===== src/rtl/instr_mem_loader.sv =====
// instr_mem_loader: RAM-backed instruction store. A streaming load port fills
// the RAM, and a registered fetch port reads it with a latency of one cycle.
// Any fetch outside the loaded program returns HALT_WORD and raises fetch_err.
// Optional feature macro: INSTR_MEM_PARITY_EN. It adds per-word even parity,
// the load_par_inj input and the sticky par_err output.
// state_dbg exposes the FSM state with these codes: 0=EMPTY, 1=LOAD, 2=READY.
//
// Handshake: load_valid has no ready. Every word presented with load_valid
// while loading, or together with load_start, is accepted in that cycle.
// fetch_req is always accepted. fetch_valid follows it exactly one cycle later.
module instr_mem_loader #(
  parameter int unsigned    DW        = 8,
  parameter int unsigned    AW        = 5,
  parameter int unsigned    DEPTH     = 32,
  parameter logic [DW-1:0]  HALT_WORD = 8'h0C
) (
  input  logic          clk,
  input  logic          rst_n,
  input  logic          load_start,
  input  logic          load_valid,
  input  logic [DW-1:0] load_data,
  input  logic          load_last,
`ifdef INSTR_MEM_PARITY_EN
  input  logic          load_par_inj,
  output logic          par_err,
`endif
  output logic          load_done,
  output logic          busy,
  output logic [AW:0]   prog_len,
  input  logic          fetch_req,
  input  logic [AW-1:0] fetch_addr,
  output logic          fetch_valid,
  output logic [DW-1:0] fetch_data,
  output logic          fetch_err,
  output logic [1:0]    state_dbg
);

  typedef enum logic [1:0] {
    ST_EMPTY = 2'd0,
    ST_LOAD  = 2'd1,
    ST_READY = 2'd2
  } state_t;

  localparam logic [AW-1:0] LAST_IDX = AW'(DEPTH - 1);
  localparam logic [AW:0]   DEPTH_W  = (AW+1)'(DEPTH);

  state_t        state_q, state_d;
  logic [AW-1:0] wptr_q, wptr_d;
  logic [AW:0]   prog_len_q, prog_len_d;
  logic          load_done_q, load_done_d;
  logic          busy_q, busy_d;
  logic          fetch_valid_q;
  logic [DW-1:0] fetch_data_q, fetch_data_d;
  logic          fetch_err_q, fetch_err_d;

  // The memory array has no reset. Words beyond prog_len are never returned.
  logic [DW-1:0] mem_q [DEPTH];

  logic          load_active;
  logic [AW-1:0] eff_wptr;
  logic          wr_en;
  logic          complete;
  logic          addr_ok;
  logic          fetch_hit;
  logic [DW-1:0] rd_word;

`ifdef INSTR_MEM_PARITY_EN
  logic          par_mem_q [DEPTH];
  logic          par_bad;
  logic          par_err_q, par_err_d;
`endif

  // Load path and FSM next state. load_start restarts the write pointer at 0,
  // so a word that arrives with it is written to address 0.
  always_comb begin
    state_d     = state_q;
    wptr_d      = wptr_q;
    prog_len_d  = prog_len_q;
    load_done_d = 1'b0;
    load_active = load_start || (state_q == ST_LOAD);
    eff_wptr    = load_start ? '0 : wptr_q;
    wr_en       = load_valid && load_active;
    complete    = wr_en && (load_last || (eff_wptr == LAST_IDX));
    if (load_start) begin
      state_d = ST_LOAD;
      wptr_d  = '0;
    end
    if (wr_en) begin
      wptr_d = eff_wptr + AW'(1);
    end
    if (complete) begin
      state_d     = ST_READY;
      prog_len_d  = {1'b0, eff_wptr} + (AW+1)'(1);
      load_done_d = 1'b1;
      wptr_d      = '0;
    end
    busy_d = (state_d == ST_LOAD);
  end

  // Fetch response. It is judged against the current (pre-edge) state, so any
  // fetch made while loading, including in the completion cycle, is invalid.
  always_comb begin
    addr_ok = (state_q == ST_READY) && ({1'b0, fetch_addr} < prog_len_q)
              && ({1'b0, fetch_addr} < DEPTH_W);
    rd_word = mem_q[fetch_addr];
`ifdef INSTR_MEM_PARITY_EN
    par_bad   = addr_ok && ((^rd_word) != par_mem_q[fetch_addr]);
    fetch_hit = addr_ok && !par_bad;
    par_err_d = load_start ? 1'b0 : (par_err_q || (fetch_req && par_bad));
`else
    fetch_hit = addr_ok;
`endif
    fetch_data_d = fetch_data_q;
    fetch_err_d  = fetch_err_q;
    if (fetch_req) begin
      fetch_data_d = fetch_hit ? rd_word : HALT_WORD;
      fetch_err_d  = !fetch_hit;
    end
  end

  // State and output registers.
  always_ff @(posedge clk or negedge rst_n) begin
    if (!rst_n) begin
      state_q       <= ST_EMPTY;
      wptr_q        <= '0;
      prog_len_q    <= '0;
      load_done_q   <= 1'b0;
      busy_q        <= 1'b0;
      fetch_valid_q <= 1'b0;
      fetch_data_q  <= HALT_WORD;
      fetch_err_q   <= 1'b0;
    end else begin
      state_q       <= state_d;
      wptr_q        <= wptr_d;
      prog_len_q    <= prog_len_d;
      load_done_q   <= load_done_d;
      busy_q        <= busy_d;
      fetch_valid_q <= fetch_req;
      fetch_data_q  <= fetch_data_d;
      fetch_err_q   <= fetch_err_d;
    end
  end

  // Memory write port.
  always_ff @(posedge clk) begin
    if (wr_en) begin
      mem_q[eff_wptr] <= load_data;
    end
  end

`ifdef INSTR_MEM_PARITY_EN
  // Parity store. load_par_inj flips the stored bit so an error can be forced.
  always_ff @(posedge clk) begin
    if (wr_en) begin
      par_mem_q[eff_wptr] <= (^load_data) ^ load_par_inj;
    end
  end

  // Sticky parity error flag. It clears on reset or on a new load.
  always_ff @(posedge clk or negedge rst_n) begin
    if (!rst_n) begin
      par_err_q <= 1'b0;
    end else begin
      par_err_q <= par_err_d;
    end
  end

  assign par_err = par_err_q;
`endif

  assign load_done   = load_done_q;
  assign busy        = busy_q;
  assign prog_len    = prog_len_q;
  assign fetch_valid = fetch_valid_q;
  assign fetch_data  = fetch_data_q;
  assign fetch_err   = fetch_err_q;
  assign state_dbg   = state_q;

endmodule

===== config.mk =====
export PLATFORM = asap7
export DESIGN_NAME = instr_mem_loader
export DESIGN_NICKNAME = d
export VERILOG_FILES = /design/src/rtl/instr_mem_loader.sv
export SDC_FILE = /design/constraint.sdc
export NUM_CORES = 1
export LEC_CHECK = 0
export ABC_AREA = 1
export BUFFER_PORTS_ARGS = -buffer_cell BUFx2_ASAP7_75t_R
export CAP_MARGIN = 20
export CORE_MARGIN = 1
export CORE_UTILIZATION = 60
export CORNER = TC
export CTS_BUF_LIST = BUFx8_ASAP7_75t_R
export CTS_CLUSTER_DIAMETER = 30
export DETAILED_ROUTE_END_ITERATION = 10
export PLACE_DENSITY = 0.79
export SETUP_SLACK_MARGIN = 5.0
export SYNTH_ARGS = -nofsm -noshare
export SYNTH_HDL_FRONTEND = slang
export SYNTH_SLANG_ARGS = --single-unit

===== constraint.sdc =====
# times in ps, capacitances in fF
create_clock -name clk -period 370 [get_ports clk]
set_input_delay 0 -clock clk [delete_from_list [all_inputs] [get_ports clk]]
set_output_delay 0 -clock clk [all_outputs]
set_load 2 [all_outputs]

---- Word level (Yosys, flattened, before mapping) ----
Memory sizes are Yosys's and may differ from the RTL's.
Index checks and enable logic that the tools add are counted.
cells by class
  add/sub/neg operators ................... 2
  magnitude comparators ................... 1
  eq/ne operators ......................... 4
  mux-type cells .......................... 9
  reductions and logical operators ........ 6
operator list
  kind                                                             number
  5-bit two-way mux                                                3
  8-bit two-way mux                                                1
  5-bit by 1-bit adder with 6-bit output, second input constant    1
  5-bit by 6-bit < comparator with 1-bit output                    1
  5-bit by 1-bit adder with 5-bit output, second input constant    1
  5-bit == test, second input constant                             1
  2-bit by 1-bit == test with 1-bit output, second input constant  2
  2-bit two-way mux                                                2
  1-bit logical AND                                                3
  1-bit two-way mux                                                3
  2-bit == test, second input constant                             1
  1-bit logical OR                                                 2
  1-bit zero test                                                  1
storage, ports and cells
  flip-flop bits (word level) ............. 25
  memory bits (writable) .................. 256
  input port bits ......................... 19
  output and inout port bits .............. 20
  logic and storage cells ................. 31
  memories kept ........................... 1
memory list
  memory  words  width  rd ports  clocked after memory_dff  write ports  line  text
  mem_q   32     8      1         0                         1            57    logic [DW-1:0] mem_q [DEPTH];

---- Longest topological paths before layout ----
Gate-level depths: netlist of the first run.
  depth after elaboration ................. 6
  depth in mapped cells ................... 10
  mapped depth without buffers ............ 8

---- Worst setup path after synthesis of the first run ----
No wires, ideal clock.
  kind .................................... reg-to-reg
  from .................................... register wptr_q[2]
  to ...................................... memory mem_q[23][2]
  library setup time ...................... 18.0 ps
  arrival ................................. 271.8 ps
  data required time ...................... 352.0 ps
  setup slack ............................. 80.3 ps
  cell stages (with the launch flop) ...... 10
  path buffers ............................ 3
  period minus slack after synthesis ...... 289.7 ps
  path through ............................ DFFASRHQNx1 INVx1 AND3x1 BUFx6f INVx2 OR3x1 BUFx6f BUFx12f NAND2x1 OA21x2
between the ends
  longest elaborated chain between the ends .. 1
ends and longest elaborated chain
  element                 line  text
  from (decl)             48    logic [AW-1:0] wptr_q, wptr_d;
  from (signal assigned)  134   wptr_q <= wptr_d;
  5-bit two-way mux       -
  to (decl)               57
Every way passes these cells.

---- Final worst setup path of the first run ----
  from .................................... register wptr_q[2]
  to ...................................... register wptr_q[4]
between the ends
  longest elaborated chain between the ends .. 5
  elaborated cells between the ends (all ways) .. 7
  those cells by class .................... add/sub (1); eq/ne (1); mux (3); reduce/logical (2)
ends and longest elaborated chain
  element                                                                         line  text
  5-bit two-way mux *                                                             -
  branches (longest 3 deep; another with 5-bit by 1-bit adder with 5-bit output)  -
  5-bit two-way mux *                                                             91    if (complete) begin
  via wptr_d[4]                                                                   48
Mark *: on every way through the listed nets, which the timed path passes.
A chain may end at the register's enable or synchronous reset.

==> results of run 1 <==
[synthesized netlist by cell type, drive strengths merged]
master,number,area share [%]
AND2,20,0.86
AND3,9,0.54
AO21,246,10
AOI21,88,4.9
AOI211,11,0.92
BUF,128,5.6
DFFASRHQN,25,4.5
DFFHQN,256,36
INV,132,2.8
NAND2,186,8.4
NOR2,136,5.8
NOR3,3,0.23
OA21,132,6.4
OAI21,220,12
OAI22,1,0.070
OR3,10,0.42
OR4,1,0.049
TIEHI,1,0.021
XNOR2,2,0.15
XOR2,2,0.15
[layer usage]
layer	vias up	part of all wire [%]	wire length, um
M1	5410	-	-
M2	7997	37	1710
M3	941	48	2190
M4	90	12	574
M5	0	2.6	119
M6	0	0	0
M7	-	0	0
[repair_timing]
| action | in CTS | in global routing |
|---|---|---|
| hold buffers | 46 | 0 |
| resized for setup | 0 | 0 |
| hold endpoints to repair | 134 | 0 |
[worst min path at each step]
stage                 start       endpoint  slack, ps  cells past startpoint
2_1_floorplan         rst_n  fetch_data[2]        -27                      0
3_3_place_gp      fetch_req    fetch_valid         15                      1
3_5_place_dp      fetch_req    fetch_valid         15                      1
4_1_cts        load_data[1]   mem_q[11][1]          1                      4
5_1_grt        load_data[5]   mem_q[13][5]          4                      5
6_report       load_data[7]   mem_q[11][7]          5                      4
[cells by family after synthesis]
| kind of cell | after synthesis |
|---|---|
| simple gates | 365 |
| other cells | 1 |
| xor+xnor | 4 |
| flops | 281 |
| buf+inv | 260 |
| compound gates | 698 |
[report_power, final]
| part | internal, mW | total (mW) | switching, mW |
|---|---|---|---|
| combinational | 0.178 | 0.424 | 0.247 |
| clock | 0.383 | 0.701 | 0.318 |
| sequential | 1.04 | 1.09 | 0.0528 |
[critical path: stages, from the launching register on]
cell         delay (ps)
DFFASRHQNx1          77
INVx1                35
AND3x4               54
NAND2x1              34
AOI21x1              20
BUFx2                25
INVx2                15
OAI21x1              13
BUFx2                21
AOI21x1              11
BUFx2                19
[area by class of cell]
cell class | count | area (um^2) | area share (%)
Multi-Input combinational cell | 1067 | 108 | 48.7
Sequential cell | 281 | 84.1 | 38.0
Timing Repair Buffer | 126 | 10.4 | 4.68
Clock buffer | 41 | 7.17 | 3.24
Inverter | 132 | 5.98 | 2.70
Tap cell | 136 | 3.97 | 1.79
Tie cell | 25 | 1.09 | 0.494
Clock inverter | 15 | 0.758 | 0.343
[registers in the layout, indices dropped and copies added (netlist names)]
| name | count |
|---|---|
| mem_q | 256 |
| fetch_data | 8 |
| prog_len | 6 |
| wptr_q | 5 |
| state_dbg | 2 |
| busy | 1 |
| fetch_err | 1 |
| fetch_valid | 1 |
| load_done | 1 |
==> results.yml, run 1 <==
status:
  status: "finished, violations left"
  failed_checks: "slew limit"
floorplan:
  die_area_um2: 428
  num_rows: 68
  core_area_um2: 342
  die_w_um: 20.7
  dieHeight_um: 20.7
  io-pin-count: 39
  start_util_pct: 61.2
finish:
  layout_common_cells: "DFFHQNx1 (256), AO21x1 (245), OAI21x1 (220), NAND2x1 (165), INVx1 (134)"
  antennaDiodeCount: 0
  final_core_util_pct: 64.7
  final_common_cell: "DFFHQNx1"
  layout-drive-gt1-share_pct: 21.7
  instances_no_fill: 1823
  design_area_um2: 221
  fin_nets: 1687
  fillers: 1763
  area_growth_pct: 5.58
power_and_ir_drop:
  irDropWorstVdd_mv: 2.97
  fin_total_pwr_mw: 2.22
  powerDensity_nw_per_um2: 10000
  p_leak_nw: 193
run:
  cap_violations: 0
critical_path:
  start_kind: "register"
  crit_start: "wptr_q[2]"
  crit_end: "wptr_q[4]"
  crit_fanout: 21
  critical_path_class: "reg2reg"
  cp-end-kind: "register"
  r2r_slack_ps: 27
  worstRegToRegCells: 10
  r2r_end: "wptr_q[4]"
  crit_arrival_ps: 409
  cp_data_required_time_ps: 436
  worstReg2RegStart: "wptr_q[2]"
timing:
  setup_ws_ps: 27.0
  maxSlewViolCount: 17
  setup_viol: 0
  period_needed_ps: 343
  relSlewSlack_pct: -1.87
  fmax_mhz: 2920
  timing.final.crit_share_pct: 92.7
  rsz0062_at_grt: "no"
  timing.final.hold_violations: 0
  holdWs_ps: 4.81
  worst_slew_pin_slew_ps: 326
  finalSetupTns_ps: 0
  fin_skew_ps: 5.23
route:
  drc_errors: 0
  drt_iter0_markers: 234
  drt_wl_total_mm: 4.59
  dr.pass1.iters: 4
  vias: 14438
  vias_per_cell: 7.92
  wl_per_cell_um: 2.52
  ant_nets: 0
synthesis:
  synth.avg_cell_area_um2: 0.130
  synth_compound_area_share_pct: 34.9
  ys_ff_latch: 281
  ys_seq_area_share_pct: 40.2
  synth_comb_area_leader: "compound AO/OA/AOI/OAI gates"
  synthXorXnorAreaFrac_pct: 0.306
  yosys.area_share.simple_pct: 16.3
  synthAdderAreaFrac_pct: 0
  synthCells: 1609
  synth_area_um2: 209
  ys_types: 34
  ys_warn_count: 1
clocking:
  cts.sinks: 281
  clk_pin_slew_ps: 15
  clockBufferDepth: 3
  cts-root-buf: "BUFx8"
  clk_latency_ps: 81
  tritoncts: "done"
  cts_htree_levels: 2
  postCtsSetupBuffers: 0
  numCtsBuffers: 35
place:
  hpwl_mm: 2.99
  place_area_um2: 210
  post-place-ws_ps: 39.0
  placedCellCount: 1721
  gp_congestion: 0.575
  numPortBuffers: 38
min_path:
  hp-class: "in2reg"
global_route:
  grt_use_m3_pct: 25.8
  grt_pass1_vias: 12707
  grt-busiest-layer: "M2"
  grt_use_total_pct: 12.9
  m2_usage_pct: 32.0
  grt_pass1_wl_mm: 7.04
  grt-ovfl-total: 0
  grt_start_max_net_pins: 104
  use_m4_pct: 2.61
Note: power is estimated with default switching activity, not from simulation.
==> run 2, diff against run 1 <==
--- a/config.mk
+++ b/config.mk
@@ -5,7 +5,6 @@
 export SDC_FILE = /design/constraint.sdc
 export NUM_CORES = 1
 export LEC_CHECK = 0
-export ABC_AREA = 1
 export BUFFER_PORTS_ARGS = -buffer_cell BUFx2_ASAP7_75t_R
 export CAP_MARGIN = 20
 export CORE_MARGIN = 1
==> constraint.sdc (replaced) <==
# times in ps, capacitances in fF
create_clock -name clk -period 370 [get_ports clk]
set_input_delay 74 -clock clk [delete_from_list [all_inputs] [get_ports clk]]
set_output_delay 74 -clock clk [all_outputs]
set_load 2 [all_outputs]
==> run 2 against run 1 <==
  * The flow now finishes without violations
  * Utilization is 0.13 points lower
  * Sequential share of layout area is 2.5 points higher
  * Routed wire length is 16% lower
  * Sequential power is 8% lower
  * Maximum frequency is 6.7% higher
  * Hold slack better by 4.6 ps
  * Combinational power is 39% lower
  * Non-clock buffer count is 40 lower
  * Global-route usage is 1.5 points lower
  * Setup slack better by 21 ps
  * Power is 8.5% lower
  * Critical path type unchanged
  * Critical endpoint is now mem_q[19][0]
==> results.yml, run 2 <==
min_path:
  hp-class: "in2async"
clocking:
  cts-root-buf: "BUFx8"
  clk_pin_slew_ps: 16
  clockBufferDepth: 3
  postCtsSetupBuffers: 0
  numCtsBuffers: 34
  cts.sinks: 281
  clk_latency_ps: 81
  tritoncts: "done"
  cts_htree_levels: 2
synthesis:
  synth_comb_area_leader: "compound AO/OA/AOI/OAI gates"
  synthXorXnorAreaFrac_pct: 0.737
  synth_common_cells: "NAND2x1 (335), DFFHQNx1 (256), OA21x2 (197)"
  synth.avg_cell_area_um2: 0.127
  synth_top_cell_area_share_pct: 38.1
  ys_warn_count: 1
  yosysMostFrequentCell: "NAND2x1"
  yosys.area_share.simple_pct: 23.4
  ys_ff_latch: 281
  synthArstFlopShare_pct: 8.90
  synth_area_leaders: "DFFHQNx1 (38%), NAND2x1 (15%), OA21x2 (10%), OA211x2 (7.7%), DFFASRHQNx1 (4.8%)"
  synth_compound_area_share_pct: 23.9
  synthFlopType: "DFFHQNx1"
  ys_types: 33
  synthCells: 1538
  yosys.area.top_type: "DFFHQNx1"
  ys_seq_area_share_pct: 42.9
  synth_area_um2: 196
  synthAdderAreaFrac_pct: 0
route:
  ant_nets: 0
  drt_iter0_markers: 378
  wl_per_cell_um: 2.26
  drt_wl_total_mm: 3.85
  drc_errors: 0
  vias_per_cell: 7.69
  vias: 13094
  dr.pass1.iters: 4
finish:
  largest_register_ffs: 256
  layout_common_cells: "NAND2x1 (335), DFFHQNx1 (256), OA21x2 (197), INVx1 (171), OA211x2 (130)"
  largest_register: "mem_q"
  fin_nets: 1565
  area_growth_pct: 5.82
  final_common_cell: "NAND2x1"
  layout-drive-gt1-share_pct: 33.1
  antennaDiodeCount: 0
timing:
  worst_slew_pin_slew_ps: 146
  timing.final.crit_share_pct: 86.9
  setup_ws_ps: 48.5
  maxSlewViolCount: 0
  fmax_mhz: 3110
  setup_viol: 0
  relSlewSlack_pct: 54.4
  fin_skew_ps: 5.39
  timing.final.hold_violations: 0
  period_needed_ps: 322
  rsz0062_at_grt: "no"
  finalSetupTns_ps: 0
global_route:
  grt_use_total_pct: 11.4
  use_m4_pct: 2.71
  grt-busiest-layer: "M2"
  grt_pass1_wl_mm: 6.03
  grt_start_max_net_pins: 63
  grt_pass1_vias: 11698
  m2_usage_pct: 29.6
  grt_use_m3_pct: 21.9
  grt-ovfl-total: 0
critical_path:
  crit_fanout: 16
  path_delay_family: "simple AND/OR/NAND/NOR gates"
  crit_buf_inv: 1
  start_kind: "register"
  critical-path-slowest-cell: "DFFASRHQNx1"
  critical_path_class: "reg2reg"
  cp-end-kind: "register"
  cp_data_required_time_ps: 444
  slowest_delay_ps: 84
  path_cells: "OR3x1 > OR4x1 > BUFx3 > NOR2x2 > NOR2x1 > AO21x1"
  crit_arrival_ps: 395
power_and_ir_drop:
  p_comb_share_pct: 12.8
  powerDensity_nw_per_um2: 9790
  p_seq_share_pct: 49.3
  p_int_mw: 1.55
  p_switching_mw: 0.483
  switching_share_pct: 23.8
  pwr-share-clk_pct: 37.9
  irDropWorstVdd_mv: 2.99
  p_leak_nw: 194
floorplan:
  io-pin-count: 39
  core_area_um2: 321
  num_rows: 66
  die_area_um2: 403
  die_w_um: 20.1
  start_util_pct: 61.0
  dieHeight_um: 20.1
place:
  gp_congestion: 0.590
  hpwl_mm: 2.47
  numPortBuffers: 38
  post-place-ws_ps: 34.3
status:
  status: "complete, no violations"
run:
  cap_violations: 0
-- run 2: final timing paths --
path,endpoint,cells after the start,startpoint,slack (ps)
worst max-delay path,mem_q[19][0],6,wptr_q[1],48
worst min-delay path,state_dbg[1],1,rst_n,9
worst max register to register,mem_q[19][0],6,wptr_q[1],48
worst min register to register,prog_len[1],1,prog_len[1],65
max in group asynchronous,fetch_data[3],1,rst_n,297
min in group clk,fetch_valid,2,fetch_req,15
-- run 2: cells by family after synthesis --
| group | Yosys count |
|---|---|
| other | 1 |
| AO/OA/AOI/OAI | 432 |
| flip-flops | 281 |
| AND/OR/NAND/NOR | 514 |
| buffers and inverters | 301 |
| XOR/XNOR | 9 |
-- run 2: repair_timing --
| item | 4_1_cts | 5_1_grt |
|---|---|---|
| gates resized for setup | 0 | 0 |
| hold buffers | 1 | 0 |
| endpoints found under the hold margin | 1 | 0 |
-- run 2: power by group through the flow --
| stage | combinational, mW | sequential [mW] | clock [mW] |
|---|---|---|---|
| after floorplan | 0.224 | 1.02 | 0 |
| after global placement | 0.255 | 1.03 | 0 |
| after detailed placement | 0.257 | 1.03 | 0 |
| after CTS | 0.259 | 1.00 | 0.772 |
| after global routing | 0.271 | 1.00 | 0.802 |
| final | 0.259 | 1.00 | 0.770 |
-- run 2: area by class of cell --
type                       instances  area [um^2]
clock buffer                      49         8.57
clock inverter                    11        0.525
fill                            1665          114
inverter                         163         7.14
multi-input combinational        955         94.2
sequential                       281         84.1
tap                              132         3.85
tie                               25         1.09
timing repair buffer              86         7.89
-- run 2: routing by layer --
metal  vias up  wire [um]
M7           -          0
M3         774       1750
M1        5111          -
M6           0          0
M5           0         54
M4          54        487
M2        7155       1550
-- run 2: per-stage QoR --
| stage | area, um^2 | hold slack (ps) | power, mW | std cells | util, % |
|---|---|---|---|---|---|
| after floorplan | 197 | 47.3 | 1.25 | 1562 | - |
| after global placement | 198 | 65.0 | 1.28 | 1641 | 61.7 |
| after detailed placement | 198 | 64.9 | 1.28 | 1641 | 61.7 |
| after CTS | 207 | 8.61 | 2.03 | 1702 | 64.5 |
| after global routing | 207 | 8.80 | 2.08 | 1702 | 64.5 |
| final | 207 | 9.42 | 2.03 | 1702 | 64.5 |
==> run 3, diff against run 2 <==
--- a/config.mk
+++ b/config.mk
@@ -13,7 +13,7 @@
 export CTS_BUF_LIST = BUFx8_ASAP7_75t_R
 export CTS_CLUSTER_DIAMETER = 30
 export DETAILED_ROUTE_END_ITERATION = 10
-export PLACE_DENSITY = 0.79
+export PLACE_DENSITY = 0.82
 export SETUP_SLACK_MARGIN = 5.0
 export SYNTH_ARGS = -nofsm -noshare
 export SYNTH_HDL_FRONTEND = slang
==> run 3 against run 2 <==
  * Die area is the same
  * Via count grew 1.6%
  * Largest power group unchanged
  * Highest routed layer unchanged
  * Clock-buffer cell count shrank 4
  * First-iteration DRC count shrank 28%
  * Sequential power is essentially flat
  * Critical path type unchanged
==> results.yml, run 3 (synthesized netlist as in run 2, its figures left out) <==
timing:
  holdWs_ps: 8.23
  period_needed_ps: 337
  relSlewSlack_pct: 54.2
  setup_viol: 0
  timing.final.hold_violations: 0
  maxSlewViolCount: 0
  fmax_mhz: 2970
  fin_skew_ps: 6.09
  timing.final.crit_share_pct: 91.1
  finalSetupTns_ps: 0
  rsz0062_at_grt: "no"
  worst_slew_pin_slew_ps: 146
critical_path:
  worstReg2RegStart: "wptr_q[2]"
  crit_top_cell: "OR4x1"
  critical_path_class: "reg2reg"
  slowest_delay_ps: 94
  crit_arrival_ps: 404
  crit_fanout: 16
  path_cells: "INVx1 > OR4x1 > OR4x1 > BUFx3 > NAND2x1 > OA21x2"
  critical-path-slowest-cell: "DFFASRHQNx1"
  start_kind: "register"
  cp-end-kind: "register"
  cp_data_required_time_ps: 437
  r2r_end: "mem_q[17][4]"
  r2r_slack_ps: 33
  worstRegToRegCells: 6
route:
  ant_nets: 0
  vias_per_cell: 7.79
  wl_m2_mm: 1.49
  wl_per_cell_um: 2.27
  drt_iter0_markers: 272
  wl_m3_mm: 1.83
  dr_wl_m4_um: 482
  vias: 13306
  dr.pass1.iters: 4
  drt_wl_total_mm: 3.87
  drc_errors: 0
floorplan:
  dieHeight_um: 20.1
  io-pin-count: 39
  die_w_um: 20.1
  num_rows: 66
  start_util_pct: 61.0
  die_area_um2: 403
  core_area_um2: 321
global_route:
  grt-ovfl-total: 0
  grt_start_max_net_pins: 53
  grt_pass1_vias: 11746
  grt_use_total_pct: 11.4
  grt_pass1_wl_mm: 6.04
finish:
  final_common_cell: "NAND2x1"
  fin_nets: 1571
  largest_register: "mem_q"
  layout-drive-gt1-share_pct: 33.2
  largest_register_ffs: 256
  instances_no_fill: 1707
  antennaDiodeCount: 0
  layout_common_cells: "NAND2x1 (335), DFFHQNx1 (256), OA21x2 (197), INVx1 (173), OA211x2 (130)"
  area_growth_pct: 5.81
  design_area_um2: 207
power_and_ir_drop:
  fin_total_pwr_mw: 2.00
  p_switching_mw: 0.484
  pwr-share-clk_pct: 36.9
  powerDensity_nw_per_um2: 9640
  p_seq_share_pct: 50.1
  p_int_mw: 1.52
  irDropWorstVdd_mv: 3.22
  p_leak_nw: 194
  switching_share_pct: 24.2
  p_comb_share_pct: 13.0
run:
  cap_violations: 0
clocking:
  clk_latency_ps: 81
  cts-root-buf: "BUFx8"
  cts_htree_levels: 2
  numCtsBuffers: 35
  cts.sinks: 281
  cts_resized: 0
  clk_pin_slew_ps: 16
  clockBufferDepth: 3
  postCtsSetupBuffers: 0
  tritoncts: "done"
  ctsHoldBuffers: 1
min_path:
  hp-class: "in2async"
place:
  gp_congestion: 0.588
  numPortBuffers: 38
  placedCellCount: 1646
  place_area_um2: 199
  hpwl_mm: 2.55
status:
  status: "complete, no violations"
run 3: worst max path at each step:
stage,from,to,slack (ps),depth (start not counted)
after floorplan,load_start,prog_len[1],24,8
after global placement,fetch_addr[1],fetch_data[5],27,7
after detailed placement,fetch_addr[1],fetch_data[5],24,7
after CTS,wptr_q[2],prog_len[1],35,5
after global routing,wptr_q[2],prog_len[1],26,5
final,wptr_q[2],mem_q[17][4],33,6
run 3: worst max-delay path: cells and delay by family, from the launching register on:
family                 cells  cell delay, ps
flip-flops                 1              94
AO/OA/AOI/OAI              1              23
buffers and inverters      2              69
AND/OR/NAND/NOR            3             127
run 3: metrics by stage:
step           worst slack [ps]  util (%)
6_report                   32.8      64.5
3_3_place_gp               27.2      61.8
3_5_place_dp               24.2      61.8
4_1_cts                    35.4      64.5
2_1_floorplan              24.4         -
5_1_grt                    25.6      64.5
run 3: final cells by class:
class | count | area, um^2
Fill cell | 1659 | 114
Multi-Input combinational cell | 955 | 94.2
Sequential cell | 281 | 84.1
Timing Repair Buffer | 91 | 8.33
Clock buffer | 45 | 7.87
Inverter | 163 | 7.14
Tap cell | 132 | 3.85
Tie cell | 25 | 1.09
Clock inverter | 15 | 0.773
run 3: power by group through the flow:
stage	combinational, mW	sequential (mW)	clock [mW]
after floorplan	0.224	1.02	0
after global placement	0.256	1.03	0
after detailed placement	0.259	1.03	0
after CTS	0.260	1.00	0.738
after global routing	0.272	1.00	0.767
final	0.261	1.00	0.737
run 3: layer usage:
metal	track usage [%]	part of all wire (%)
M7	0	0
M3	22.7	47
M5	1.71	1.7
M2	28.7	39
M6	0	0
M4	2.49	12
